File: config.mk
export PLATFORM = asap7
export DESIGN_NAME = ltu_clk_div_detect
export DESIGN_NICKNAME = d
export VERILOG_FILES = /design/src/rtl/ltu_clk_div_detect_pkg.sv /design/src/rtl/ltu_clk_div_detect_period_meas.sv /design/src/rtl/ltu_clk_div_detect.sv
export SDC_FILE = /design/constraint.sdc
export NUM_CORES = 1
export LEC_CHECK = 0
export ABC_AREA = 1
export BUFFER_PORTS_ARGS = -buffer_cell BUFx2_ASAP7_75t_R
export CAP_MARGIN = 20
export CORE_MARGIN = 1
export CORE_UTILIZATION = 40
export CORNER = TC
export DETAILED_ROUTE_END_ITERATION = 12
export PLACE_DENSITY_LB_ADDON = 0.2
export SETUP_SLACK_MARGIN = 40.0
export SYNTH_ARGS = -nofsm -noshare
export SYNTH_HDL_FRONTEND = slang
export SYNTH_SLANG_ARGS = --single-unit
File: constraint.sdc
# times in ps, capacitances in fF
create_clock -name clk -period 770 [get_ports clk]
set_input_delay 115.5 -clock clk [delete_from_list [all_inputs] [get_ports clk]]
set_output_delay 115.5 -clock clk [all_outputs]
set_load 2 [all_outputs]
File: src/rtl/ltu_clk_div_detect_pkg.sv
// Shared definitions for the LTU divided-clock detector: counter width,
// FSM encoding and the divide-code <-> period mapping.
package ltu_clk_div_detect_pkg;

  localparam int CNT_W = 6;
  localparam logic [CNT_W-1:0] CNT_MAX = '1;

  typedef enum logic [1:0] {
    ST_IDLE    = 2'd0,
    ST_MEASURE = 2'd1,
    ST_LOCKED  = 2'd2
  } state_e;

  // Code 0..3 selects a period of 2, 4, 8 or 16 clk cycles.
  function automatic logic [CNT_W-1:0] code_to_period(input logic [1:0] code);
    return CNT_W'(2) << code;
  endfunction

  function automatic logic period_legal(input logic [CNT_W-1:0] period);
    return (period == CNT_W'(2)) || (period == CNT_W'(4)) ||
           (period == CNT_W'(8)) || (period == CNT_W'(16));
  endfunction

  function automatic logic [1:0] period_code(input logic [CNT_W-1:0] period);
    logic [1:0] code;
    case (period)
      CNT_W'(4):  code = 2'd1;
      CNT_W'(8):  code = 2'd2;
      CNT_W'(16): code = 2'd3;
      default:    code = 2'd0;
    endcase
    return code;
  endfunction

endpackage

File: src/rtl/ltu_clk_div_detect_period_meas.sv
// Rising-edge detector and saturating period counter for the divided clock.
// period_o is the cycle count since the previous rise, valid when rise_o is high.
module ltu_period_meas
  import ltu_clk_div_detect_pkg::*;
(
  input  logic             clk_i,
  input  logic             rst_i,
  input  logic             div_i,
  output logic             rise_o,
  output logic [CNT_W-1:0] period_o
);

  logic             div_q;
  logic             primed_q;
  logic [CNT_W-1:0] cnt_q;
  logic [CNT_W-1:0] cnt_d;

  // The first sample after reset release only primes div_q; it is never a rise.
  assign rise_o   = div_i & ~div_q & primed_q;
  assign period_o = cnt_q;

  always_comb begin
    cnt_d = cnt_q;
    if (rise_o) begin
      cnt_d = CNT_W'(1);
    end else if (cnt_q != CNT_MAX) begin
      cnt_d = cnt_q + CNT_W'(1);
    end
  end

  always_ff @(posedge clk_i or posedge rst_i) begin
    if (rst_i) begin
      div_q    <= 1'b0;
      primed_q <= 1'b0;
      cnt_q    <= '0;
    end else begin
      div_q    <= div_i;
      primed_q <= 1'b1;
      cnt_q    <= cnt_d;
    end
  end

endmodule

File: src/rtl/ltu_clk_div_detect.sv
// Detects the divide ratio of LTUCLKDIVIN and locks once the same legal
// period has repeated STABLE_CNT times after the candidate was first seen.
module ltu_clk_div_detect
  import ltu_clk_div_detect_pkg::*;
#(
  parameter int STABLE_CNT = 3,
  parameter int TIMEOUT    = 40
) (
  input  logic       clk,
  input  logic       reset,
  input  logic       LTUCLKDIVIN,
  output logic [1:0] LTUCLKDIVDET,
  output logic       LTUCLKDIVLOCK,
  output logic       LTUCLKDIVERR,
  output state_e     dbg_state_o
);

  localparam int MW = $clog2(STABLE_CNT + 2);
  localparam logic [MW-1:0]    LOCK_RUN = MW'(STABLE_CNT);
  localparam logic [CNT_W-1:0] TO_CNT   = CNT_W'(TIMEOUT);

  logic             rise;
  logic [CNT_W-1:0] period;
  logic             legal;
  logic [1:0]       code;
  logic             timeout;

  state_e        state_q, state_d;
  logic [1:0]    cand_q, cand_d;
  logic [MW-1:0] match_q, match_d;
  logic [1:0]    det_q, det_d;
  logic          lock_q, lock_d;
  logic          err_q, err_d;

  ltu_period_meas u_meas (
    .clk_i    (clk),
    .rst_i    (reset),
    .div_i    (LTUCLKDIVIN),
    .rise_o   (rise),
    .period_o (period)
  );

  assign legal   = period_legal(period);
  assign code    = period_code(period);
  assign timeout = ~rise && (period >= TO_CNT);

  always_comb begin
    state_d = state_q;
    cand_d  = cand_q;
    match_d = match_q;
    det_d   = det_q;
    lock_d  = lock_q;
    err_d   = 1'b0;
    case (state_q)
      ST_IDLE: begin
        if (rise) begin
          state_d = ST_MEASURE;
          match_d = '0;
        end
      end
      ST_MEASURE: begin
        if (rise) begin
          if (!legal) begin
            match_d = '0;
            err_d   = 1'b1;
          end else if (code == cand_q) begin
            // match_q counts periods already seen at this rate; this one completes the run.
            match_d = match_q + MW'(1);
            if (match_q == LOCK_RUN) begin
              state_d = ST_LOCKED;
              det_d   = cand_q;
              lock_d  = 1'b1;
            end
          end else begin
            cand_d  = code;
            match_d = MW'(1);
          end
        end else if (timeout) begin
          state_d = ST_IDLE;
          match_d = '0;
          lock_d  = 1'b0;
          err_d   = 1'b1;
        end
      end
      ST_LOCKED: begin
        if (rise) begin
          if (period != code_to_period(det_q)) begin
            state_d = ST_MEASURE;
            lock_d  = 1'b0;
            err_d   = 1'b1;
            if (legal) begin
              cand_d  = code;
              match_d = MW'(1);
            end else begin
              match_d = '0;
            end
          end
        end else if (timeout) begin
          state_d = ST_IDLE;
          match_d = '0;
          lock_d  = 1'b0;
          err_d   = 1'b1;
        end
      end
      default: begin
        state_d = ST_IDLE;
        lock_d  = 1'b0;
      end
    endcase
  end

  always_ff @(posedge clk or posedge reset) begin
    if (reset) begin
      state_q <= ST_IDLE;
      cand_q  <= '0;
      match_q <= '0;
      det_q   <= '0;
      lock_q  <= 1'b0;
      err_q   <= 1'b0;
    end else begin
      state_q <= state_d;
      cand_q  <= cand_d;
      match_q <= match_d;
      det_q   <= det_d;
      lock_q  <= lock_d;
      err_q   <= err_d;
    end
  end

  assign LTUCLKDIVDET  = det_q;
  assign LTUCLKDIVLOCK = lock_q;
  assign LTUCLKDIVERR  = err_q;
  assign dbg_state_o   = state_q;

endmodule

== Word level (Yosys, flattened, before mapping) ==
Index checks and enable logic that the tools add are counted.
Word-level totals
  word-level logic and storage cells: 94
  input bits: 3
  register bits after elaboration: 19
  output and inout bits: 6
Operators by class
  reductions and logical operators: 13
  bitwise operators: 5
  eq/ne operators: 21
  $add $sub $neg: 2
  magnitude comparators: 1
  shift-type cells: 1
  muxes and demuxes: 42
Operators with widths (count)
  $mux 2: 14
  $mux 3: 7
  $reduce_and 5->1: 3
  $ne 2x2->1 const B: 7
  $mux 1: 13
  $mux 6: 2
  $ne 3x3->1 const B: 4
  $pmux 2 s3: 2
  $pmux 3 s3: 1
  $reduce_and 7->1: 1
  $add 6x1->6 const B: 1
  $eq 6x2->1 const B: 1
  $eq 6x3->1 const B: 1
  $eq 6x4->1 const B: 1
  $eq 6x5->1 const B: 1
  $ge 6x6->1 const B: 1
  $ne 6x6->1: 1
  $ne 6x6->1 const B: 1
  $shl 2x2->6 const A: 1
  $pmux 2 s2: 1
  $reduce_bool 2->1: 2
  $add 3x1->3 const B: 1
  $eq 3x2->1 const B: 1
  $logic_or 1x1->1: 3
  other kinds (11): 14

== Depth between registers and ports, before layout ==
Gate-level depths: netlist of run 1.
  word-level depth: 8
  depth in mapped cells: 11
  depth with buffers taken out: 11

== Hierarchy ==
Synthesis of run 1 repeated with hierarchy kept, for this count alone.
Unflattened totals
  cell total of the unflattened synthesis: 190
  area total of the unflattened synthesis: 24.582 um^2
By module, submodules not included
  ltu_clk_div_detect: instances 1, cells an instance 152, seq. area each 4.170 um^2, area an instance 18.269 um^2
  ltu_period_meas: instances 1, cells an instance 38, seq. area each 3.033 um^2, area an instance 6.313 um^2

== Least setup slack after synthesis of run 1 ==
OpenSTA, ideal clock, no wires.
  path kind: register to register
  from: register u_meas.cnt_q[3], in the netlist u_meas.period_o[3]
  to: register cand_q[0]
  buffers on the path: 0
  data arrival time: 280.3 ps
  stages on the path, launching flop included: 11
  clock period less this slack: 302.0 ps
  path slack: 468.0 ps
  library setup time: 21.6 ps
  cells stage by stage: DFFASRHQNx1 > NAND2x1 > NOR2x2 > NAND2x2 > NAND2x2 > XOR2x2 > NAND2x2 > NAND2x1 > AOI21x1 > NAND2x1 > NAND2x2
On the way
  cells in the longest elaborated chain, start to end: 6
RTL lines
  start, declared: line ltu_clk_div_detect_period_meas.sv:15  | logic [CNT_W-1:0] cnt_q;
  start signal, assigned: line ltu_clk_div_detect_period_meas.sv:39  | cnt_q <= cnt_d;
  $eq 6x5->1 (tied with other cells): line ltu_clk_div_detect_pkg.sv:21, ltu_clk_div_detect_pkg.sv:26
  $pmux 2 s3 / $logic_or 1x1->1 (equally long branches): line ltu_clk_div_detect_pkg.sv:26, ltu_clk_div_detect_pkg.sv:20
  $mux 2 (tied with other cells): line ltu_clk_div_detect.sv:91  | if (legal) begin
  $mux 2 (tied with other cells): line ltu_clk_div_detect.sv:87  | if (period != code_to_period(det_q)) begin
  $mux 2 (tied with other cells): line ltu_clk_div_detect.sv:86  | if (rise) begin
  $pmux 2 s2 / $reduce_and 7->1 (equally long branches)
  end signal, assigned: line ltu_clk_div_detect.sv:122  | cand_q <= cand_d;
  end, declared: line ltu_clk_div_detect.sv:29  | logic [1:0] cand_q, cand_d;
Parallel ways exist; a longest one is shown, timed or not. The select of a mux whose other input is x is not followed.
A chain may end at the register's enable or synchronous reset.

== Worst setup path after layout of run 1 ==
  from: register u_meas.cnt_q[0], in the netlist u_meas.period_o[0]
  to: register cand_q[0]
The elaborated chain is that of the path after synthesis.

==> results of run 1 <==
-- worst max-delay path, cell delays in order, from the launching register on --
cell	delay [ps]
DFFASRHQNx1	95
NAND2x2	44
NOR2x2	29
NAND2x2	22
NAND2x2	18
XOR2x2	35
NAND2x2	16
NAND2x1	12
AOI21x1	19
NAND2x1	17
NAND2x2	12
-- final timing paths --
| kind | start | end | cells past startpoint |
|---|---|---|---|
| setup reg to reg | u_meas.period_o[0]$_DFFE_PP0P_ | cand_q[0]$_DFFE_PP0P_ | 10 |
| hold / removal | LTUCLKDIVLOCK$_DFFE_PP0P_ | LTUCLKDIVLOCK$_DFFE_PP0P_ | 1 |
| hold reg to reg | LTUCLKDIVLOCK$_DFFE_PP0P_ | LTUCLKDIVLOCK$_DFFE_PP0P_ | 1 |
| max in group asynchronous | reset | LTUCLKDIVDET[0]$_DFFE_PP0P_ | 2 |
| setup / recovery | u_meas.period_o[0]$_DFFE_PP0P_ | cand_q[0]$_DFFE_PP0P_ | 10 |
| min in group asynchronous | reset | dbg_state_o[0]$_DFFE_PP0P_ | 2 |
-- flip-flops by register name (all words and copies together), names as in the netlist --
name / cells
u_meas.period_o: 6
match_q: 3
LTUCLKDIVDET: 2
cand_q: 2
dbg_state_o: 2
LTUCLKDIVERR: 1
LTUCLKDIVLOCK: 1
u_meas.div_q: 1
u_meas.primed_q: 1
-- cell usage after synthesis, drive strengths merged --
cell	count	area, um^2
BUF	2	0.219
TIEHI	1	0.0437
NAND2	34	3.44
AOI211	1	0.175
AND2	9	0.846
AO31	2	0.467
XNOR2	1	0.160
INV	29	1.31
OA21	6	0.612
AO21	7	0.612
AOI21	6	0.700
OAI21	12	1.40
NOR2	21	1.95
OR3	2	0.175
NAND3	6	1.09
OA211	2	0.233
OAI22	2	0.292
DFFASRHQN	19	7.20
XOR2	4	0.642
OR4	1	0.102
AND3	4	0.350
NOR3	3	0.481
OA22	1	0.146
-- stage by stage --
stage                     instance area (um^2)  hold WS (ps)  cells
after floorplan                           23.5          54.9    194
after global placement                    25.4          57.2    254
after detailed placement                  25.4          58.7    254
after CTS                                 25.7          56.2    258
after global routing                      25.7          58.2    258
final                                     25.7          56.5    258
-- final cells by class --
cell class,count,area (um^2),area share (%)
Inverter,29,1.31,5.10
Tie cell,20,0.875,3.40
Clock inverter,1,0.0875,0.340
Sequential cell,19,7.20,28.0
Clock buffer,3,0.219,0.850
Timing Repair Buffer,8,0.583,2.27
Tap cell,54,1.57,6.12
Multi-Input combinational cell,124,13.9,53.9
-- cell families (layout without fill, tap and decap cells) --
kind of cell | after synthesis | after routing
AOI/OAI and AO/OA | 39 | 39
xor gates and xnor gates | 5 | 5
buffers and inverters | 31 | 41
DFF | 19 | 19
other | 1 | 20
and+or+nand+nor | 80 | 80
-- cell usage in the layout (no fill, tap or decap) --
master        n
INVx1        26
AOI21x1       6
NAND3x2       1
OAI22x1       2
NOR3x1        3
INVx2         3
OR4x1         1
OA211x2       2
OA22x2        1
NOR2x1       19
AND2x2        8
AND2x4        1
BUFx2        11
XNOR2x2       1
TIEHIx1      20
INVx4         1
AO31x2        2
XOR2x2        4
AND3x1        4
AO21x1        7
NAND2x1      26
OAI21x1      12
NAND3x1       5
DFFASRHQNx1  19
AOI211x1      1
OA21x2        6
NOR2x2        2
NAND2x2       8
OR3x1         2
-- power groups by stage --
stage | registers [mW] | logic (mW) | clock network [mW]
2_1_floorplan | 0.0394 | 0.0766 | 0
3_3_place_gp | 0.0414 | 0.0833 | 0
3_5_place_dp | 0.0415 | 0.0835 | 0
4_1_cts | 0.0406 | 0.0836 | 0.0154
5_1_grt | 0.0413 | 0.0874 | 0.0163
6_report | 0.0407 | 0.0833 | 0.0151
-- per-layer routing --
layer	vias up	routed length [um]	track usage, %
M1	593	-	-
M2	796	147	11.7
M3	38	186	11.3
M4	8	17	1.42
M5	0	8	1.58
M6	0	0	0
M7	-	0	0
==> run summary, run 1 <==
CTS H-tree lvls: 1
Final WL: 360 um
Req. time, crit path: 801 ps
Post-synthesis simple-gate area fraction: 37.3%
Final net count: 208
Initial Util: 41.7%
Count of final setup violators: 0
Clk root buf: BUFx2
Std-Cell Rows: 27
Area delta synth->final: 13.6%
Post-route minimum period: 340 ps
Die Wd: 9.53 um
Share of cells above drive strength 1: 25.0%
Hold buffer count at CTS: 0
Final Hold Vio Count: 0
Pwr Total: 0.139 mW
Port Buffer Count: 8
Net Sw Power: 0.0723 mW
Rel. slew slack: 51.1%
Seq pwr share: 29.3%
Maxcap violations: 0
CTS buffer count: 3
Max-slew violations: 0
Drt wl/cell: 1.40 um
Post-synthesis compound-gate area fraction: 20.5%
R2r setup slk: 430 ps
Largest family of logic cells by synthesized area: simple AND/OR/NAND/NOR gates
Total gr overflow: 0
Power per Cell Area: 5410 nW/um^2
Total GRT Usage: 5.38%
Clock transition at path regs: 40 ps
Pre-CTS setup slack: 437 ps
P_leak: 17.8 nW
Comb pwr share: 59.9%
Outcome: finished clean
Max frequency: 2.94 GHz
Min-Delay Path Class: reg -> reg
CP arrival: 371 ps
CP Max Fanout: 6
Die footprint: 90.7 um^2
Drt drc: 0
Vias in the first global route: 1,393
Gpl congestion: 0.511
Core area: 54.3 um^2
Worst vdd ir: 0.000985 V
Via count: 1,435
Netlist Area Pre-Place: 22.7 um^2
CTS tree: built
Critical Path End Type: flip-flop
Sw Ratio: 52.0%
Slew @ Worst Pin: 156 ps
Postcts setup bufs: 0
Clock group share of total power: 10.9%
Worst setup path category: reg -> reg
Clk buf depth: 2
Largest net degree at the start of global routing: 20
Final worst slack: 430 ps
Synth Register Bits: 19
Final Core Density: 47.4%
Warnings from Yosys: 1
XOR/XNOR share of the synthesized area: 3.54%
Library cells used by synthesis: 29
CP Launch Type: flip-flop
Syn Area/Cell: 0.129 um^2
Total negative setup slack: 0 ps
Synth Instances: 175
Synthesized-area fraction occupied by adder cells: 0%
FILL cells: 306
Worst-Skew Late Latency: 49 ps
Clock skew: 5.47 ps
First-pass DRT Iterations: 2
Int Pwr: 0.0668 mW
Vias per cell: 5.56
Post-DRT Antenna Nets: 0
Global-route wire length before repair: 612 um
Clock sink count: 19
I/O pin count: 9
Die H: 9.53 um
DP HPWL: 303 um
Register area share after synthesis: 31.8%
DRT iter0 DRCs: 12
Post-CTS Resized: 0
RSZ-0062 raised after global routing: false
Final period util: 44.1%
Antenna diode count: 0
No activity file was read; power rests on OpenSTA's default activity.
==> run 2, diff against run 1 <==
==> constraint.sdc (replaced) <==
# times in ps, capacitances in fF
create_clock -name clk -period 270 [get_ports clk]
set_input_delay 40.5 -clock clk [delete_from_list [all_inputs] [get_ports clk]]
set_output_delay 40.5 -clock clk [all_outputs]
set_load 2 [all_outputs]
==> run 2 against run 1 <==
- the flow now finishes with violations (setup timing)
- register-to-register slack got worse by 460 ps
- sequential power increased to 2.7 times the previous value
- non-clock buffer count increased by 45
- critical endpoint unchanged
- largest power group unchanged
==> run summary, run 2 (synthesis gave the netlist of run 1 again) <==
Outcome: complete, but fails checks
Violated checks: setup timing
Crit path buffers/inverters: 3 (+3)
Final net count: 253 (+22%)
CP Launch Type: flip-flop
Global-route wire length before repair: 738 um (+21%)
CP Max Fanout: 4 (-2)
Worst vdd ir: 0.00383 V (+290%)
Worst setup path category: reg -> reg
Final worst slack: -32.6 ps (-463 ps)
Sw Ratio: 45.3% (-6.6 points)
Via count: 1,648 (+15%)
CTS buffer count: 3 (unchanged)
Post-DP Area: 28.5 um^2 (+12%)
Max frequency: 3.30 GHz (+12%)
Die Wd: 9.53 um (unchanged)
Post-route minimum period: 303 ps (-37.3 ps)
Req. time, crit path: 300 ps (-501 ps)
Total gr overflow: 0 (unchanged)
Power per Cell Area: 17,200 nW/um^2 (+220%)
Top cell by count, worst path: NAND2x2
Critical Path End Type: flip-flop
Max reg flops: 6 (unchanged)
DRT iter0 DRCs: 17 (+5)
Pwr Total: 0.532 mW (+280%)
Worst r2r src: u_meas.period_o[3]$_DFFE_PP0P_
Int Pwr: 0.291 mW (+340%)
Drt drc: 0 (unchanged)
Rel. slew slack: 48.2% (-3.0 points)
Most common cell after layout, fill and taps aside: BUFx3
Worst-Skew Late Latency: 48 ps (about the same)
Critical Path Max Stage Delay: 81 ps (-13 ps)
Vias per cell: 5.44 (-2.2%)
Antenna diode count: 0 (unchanged)
Drt wl/cell: 1.40 um (+0.52%)
Largest net degree at the start of global routing: 20 (unchanged)
Comb pwr share: 69.3% (+9.4 points)
Clock sink count: 19 (unchanged)
Seq pwr share: 20.4% (-8.9 points)
Commonest cells after routing, fill and taps aside: 37 x BUFx3, 22 x NAND2x1, 21 x INVx1
Hold wc startpoint: LTUCLKDIVIN
Clock transition at path regs: 38 ps (-2 ps)
Min-Delay Path Class: in -> reg
Die footprint: 90.7 um^2 (unchanged)
Net Sw Power: 0.241 mW (+230%)
Std-Cell Rows: 27 (unchanged)
Max-slew violations: 0 (unchanged)
Slew @ Worst Pin: 166 ps (+9.47 ps)
Final Core Density: 57.0% (+9.6 points)
DP HPWL: 354 um (+17%)
Cell Chain, Critical Path: BUFx3 > NOR2x1 > NAND2x2 > NAND2x2 > BUFx3 > OAI21x1 > INVx2 > OAI21x1 > AOI21x1 > NAND2x1 > NAND2x2
Final period util: 112% (+68 points)
I/O pin count: 9 (unchanged)
P_leak: 26.9 nW (+51%)
Port Buffer Count: 8 (unchanged)
Total GRT Usage: 6.39% (+1.0 points)
Clock group share of total power: 10.3% (-0.6 points)
Share of cells above drive strength 1: 43.4% (+18 points)
Pre-CTS setup slack: -30.4 ps (-468 ps)
Maxcap violations: 0 (unchanged)
Core area: 54.3 um^2 (unchanged)
Clock skew: 5.18 ps (-0.289 ps)
CTS tree: built
CTS H-tree lvls: 1 (unchanged)
CP max stage cell: DFFASRHQNx1
Vias in the first global route: 1,695 (+22%)
Count of final setup violators: 14 (+14)
Die H: 9.53 um (unchanged)
CP startpoint: u_meas.period_o[3]$_DFFE_PP0P_
Area delta synth->final: 36.6%
Delay-heaviest family, CP: simple AND/OR/NAND/NOR gates
Final WL: 425 um (+18%)
CP arrival: 333 ps (-38 ps)
Post-DRT Antenna Nets: 0 (unchanged)
Final Hold Vio Count: 0 (unchanged)
Final instance area: 31.0 um^2 (+20%)
Clk root buf: BUFx2
Gpl congestion: 0.547 (+7.0%)
Initial Util: 41.7% (unchanged)
Clk buf depth: 2 (unchanged)
RSZ-0062 raised after global routing: true
First-pass DRT Iterations: 4 (+2)
## run 2: cell types whose count changed in the layout (fill, tap and decap cells not counted), sizes merged
cell,change
BUF,+46
INV,-1
## run 2: final timing paths
check	cells past startpoint	endpoint	slack, ps
worst max-delay path	11	cand_q[0]$_DFFE_PP0P_	-33
worst min-delay path	2	u_meas.div_q$_DFF_PP0_	6
worst max register to register	11	cand_q[0]$_DFFE_PP0P_	-33
worst min register to register	1	LTUCLKDIVLOCK$_DFFE_PP0P_	56
max in group asynchronous	2	LTUCLKDIVDET[0]$_DFFE_PP0P_	210
min in group asynchronous	2	dbg_state_o[1]$_DFFE_PP0P_	28
## run 2: area by class of cell
| type | count | area, um^2 |
|---|---|---|
| clock buffers | 4 | 0.423 |
| flip-flops and latches | 19 | 7.20 |
| well taps | 54 | 1.57 |
| fillers | 321 | 23.4 |
| inverters | 29 | 1.39 |
| repair buffers | 53 | 5.06 |
| tie cells | 20 | 0.875 |
| multi-input cells | 124 | 14.4 |
## run 2: what timing repair did
action / 4_1_cts / 5_1_grt
gates resized for setup: 8 / 5
setup buffers: 9 / 3
endpoints found under the setup margin: 17 / 19
gates cloned: 0 / 0
pin swaps: 16 / 10
endpoints found under the hold margin: 1 / 0
hold buffers: 1 / 0
## run 2: power groups by stage
stage               Sequential (mW)  Combinational (mW)  Clock (mW)
CTS                           0.109               0.360      0.0567
floorplan                     0.115               0.223           0
finish                        0.109               0.369      0.0549
global route                  0.110               0.385      0.0580
global placement              0.112               0.311           0
detailed placement            0.112               0.315           0
## run 2: through the flow
| step | hold slack, ps | instances | setup TNS [ps] |
|---|---|---|---|
| 6_report | 5.52 | 303 | -299 |
| 5_1_grt | 3.13 | 303 | -463 |
| 4_1_cts | 3.27 | 300 | -272 |
| 3_5_place_dp | 47.9 | 286 | -243 |
| 3_3_place_gp | 47.3 | 286 | -188 |
| 2_1_floorplan | 30.1 | 194 | -171 |
## run 2: layer usage
metal | GRT usage, % | wire, um | vias up
M1 | - | - | 681
M2 | 13.3 | 167 | 937
M3 | 14.9 | 239 | 27
M4 | 1.24 | 14 | 3
M5 | 1.10 | 4 | 0
M6 | 0 | 0 | 0
M7 | 0 | 0 | -
==> run 3, diff against run 2 <==
--- a/config.mk
+++ b/config.mk
@@ -9,7 +9,7 @@
 export BUFFER_PORTS_ARGS = -buffer_cell BUFx2_ASAP7_75t_R
 export CAP_MARGIN = 20
 export CORE_MARGIN = 1
-export CORE_UTILIZATION = 40
+export CORE_UTILIZATION = 30
 export CORNER = TC
 export DETAILED_ROUTE_END_ITERATION = 12
 export PLACE_DENSITY_LB_ADDON = 0.2
==> run 3 against run 2 <==
- critical endpoint is now cand_q[1]$_DFFE_PP0P_
- final cell count grew 0.66%
- first-iteration DRC count increased by 150%
- global-route usage down 1.4 points
- clock skew is 1.4 ps lower
- die area increased by 26%
- hold slack worse by 2.0 ps
- routed wire length up 0.24%
- final area is 2.4% lower
- the flow still finishes with violations (setup timing)
- critical path depth decreased by 1
- sequential power about the same
- sequential cell count stayed put
==> run summary, run 3 (synthesis gave the netlist of run 1 again) <==
Most common cell after layout, fill and taps aside: BUFx3
Worst setup path category: reg -> reg
Total gr overflow: 0 (unchanged)
Post-route minimum period: 300 ps (-2.72 ps)
Max-slew violations: 0 (unchanged)
Worst r2r src: u_meas.period_o[2]$_DFFE_PP0P_
Critical Path End Type: flip-flop
Cell Chain, Critical Path: NAND2x2 > NOR2x2 > NAND2x2 > NAND2x2 > XOR2x2 > NAND2x2 > NAND2x1 > AOI21x1 > NAND2x1 > NAND2x2
R2R depth: 10 (-1)
CP Launch Type: flip-flop
Outcome: complete, but fails checks
Post-DRT Antenna Nets: 0 (unchanged)
Clock skew: 3.77 ps (-1.40 ps)
Gpl congestion: 0.526 (-3.8%)
M4 wire length: 19 um (+36%)
Max Used Layer: M5
First-pass DRT Iterations: 2 (-2)
Clock transition at path regs: 38 ps (about the same)
Die H: 10.7 um (+12%)
Area delta synth->final: 33.3%
Rel. slew slack: 45.6% (-2.5 points)
FF-to-FF End: cand_q[1]$_DFFE_PP0P_
FILL cells: 399 (+24%)
Initial Util: 31.3% (-10 points)
Die Wd: 10.7 um (+12%)
Final net count: 247 (-2.4%)
Final period util: 111% (-1.0 points)
Clock sink count: 19 (unchanged)
CTS H-tree lvls: 1 (unchanged)
Hold wc startpoint: LTUCLKDIVIN
R2r setup slk: -30 ps (+3 ps)
Maxcap violations: 0 (unchanged)
Post-DP Area: 29.0 um^2 (+1.5%)
Clk buf depth: 2 (unchanged)
CTS tree: built
Drt drc: 0 (unchanged)
Max frequency: 3.33 GHz (+0.91%)
DRT iter0 DRCs: 42 (+25)
Violated checks: setup timing
Final instance area: 30.2 um^2 (-2.4%)
Worst hold endpoint: u_meas.div_q$_DFF_PP0_
Commonest cells after routing, fill and taps aside: 37 x BUFx3, 20 x TIEHIx1, 20 x INVx1, 20 x NAND2x1, 19 x DFFASRHQNx1
Slew @ Worst Pin: 174 ps (+8.13 ps)
Vias in the first global route: 1,563 (-7.8%)
Core area: 72.3 um^2 (+33%)
Count of final setup violators: 10 (-4)
Critical Path Max Stage Delay: 89 ps (+8 ps)
M2 wire length: 202 um (+21%)
Clk root buf: BUFx2
Req. time, crit path: 303 ps (+3 ps)
Vias per cell: 5.35 (-1.7%)
CP arrival: 333 ps (about the same)
Final WL: 426 um (+0.24%)
CTS buffer count: 3 (unchanged)
Largest net degree at the start of global routing: 20 (unchanged)
Final worst slack: -29.9 ps (+2.72 ps)
Power per Cell Area: 16,100 nW/um^2 (-6.6%)
Pwr Total: 0.485 mW (-8.8%)
Die footprint: 114 um^2 (+26%)
Global-route wire length before repair: 715 um (-3.1%)
DP HPWL: 338 um (-4.4%)
I/O pin count: 9 (unchanged)
Port Buffer Count: 8 (unchanged)
DR WL M3: 197 um (-18%)
Total GRT Usage: 4.99% (-1.4 points)
Std-Cell Rows: 31 (+15%)
Share of cells above drive strength 1: 42.4% (-0.99 points)
Min-Delay Path Class: in -> reg
Drt wl/cell: 1.40 um (-0.42%)
Antenna diode count: 0 (unchanged)
CP max stage cell: DFFASRHQNx1
Worst vdd ir: 0.00281 V (-27%)
CP Max Fanout: 5 (+1)
Depth of the worst hold-timing path: 2 (unchanged)
Final Hold Vio Count: 0 (unchanged)
P_leak: 25.8 nW (-4.0%)
Top cell by count, worst path: NAND2x2
Max reg flops: 6 (unchanged)
Worst-Skew Late Latency: 48 ps (about the same)
RSZ-0062 raised after global routing: true
Via count: 1,631 (-1.0%)
[run 3: what timing repair did]
item	CTS	global route
setup buffers	3	0
setup endpoints to repair	18	18
hold endpoints to repair	1	0
hold buffers	1	0
gates resized for setup	9	3
pin swaps	7	4
[run 3: layout make-up]
class,instances,area [um^2],share of cell area (%)
well taps,62,1.81,5.99
multi-input cells,124,14.3,47.3
repair buffers,47,4.18,13.9
flip-flops and latches,19,7.20,23.9
inverters,29,1.41,4.68
tie cells,20,0.875,2.90
clock buffers,4,0.423,1.40
[run 3: worst max-delay path, delay by kind of cell (launching register included)]
kind            cells  cell delay, ps
simple gates        8             143
flops               1              89
xor+xnor            1              33
compound gates      1              18
[run 3: worst max path at each step]
stage,startpoint,to,slack [ps],cells after the start
final,u_meas.period_o[2]$_DFFE_PP0P_,cand_q[1]$_DFFE_PP0P_,-30,10
after global routing,u_meas.period_o[2]$_DFFE_PP0P_,cand_q[1]$_DFFE_PP0P_,-42,10
after CTS,u_meas.period_o[2]$_DFFE_PP0P_,cand_q[1]$_DFFE_PP0P_,-33,10
after detailed placement,u_meas.period_o[2]$_DFFE_PP0P_,cand_q[1]$_DFFE_PP0P_,-31,11
after global placement,u_meas.period_o[2]$_DFFE_PP0P_,cand_q[0]$_DFFE_PP0P_,-29,10
after floorplan,u_meas.period_o[4]$_DFFE_PP0P_,cand_q[0]$_DFFE_PP0P_,-27,10
[run 3: power by group]
part / switching (mW) / internal (mW)
sequential: 0.0204 / 0.0873
combinational: 0.179 / 0.142
clock: 0.0302 / 0.0270
total: 0.229 / 0.256
[run 3: stage by stage]
stage               setup TNS, ps  cells  hold slack (ps)  worst slack, ps  util, %
floorplan                    -171    194             30.1            -26.7        -
detailed placement           -233    297             47.4            -30.8     40.0
finish                       -221    305             3.51            -29.9     41.8
global route                 -345    305           0.0412            -41.9     41.8
CTS                          -246    305             1.97            -33.1     41.6
global placement             -228    297             47.4            -29.3     40.0
[run 3: per-layer routing]
layer,up-vias,global-route usage (%)
M1,671,-
M6,0,0
M2,913,12.6
M5,0,1.39
M7,-,0
M3,39,9.12
M4,8,1.23
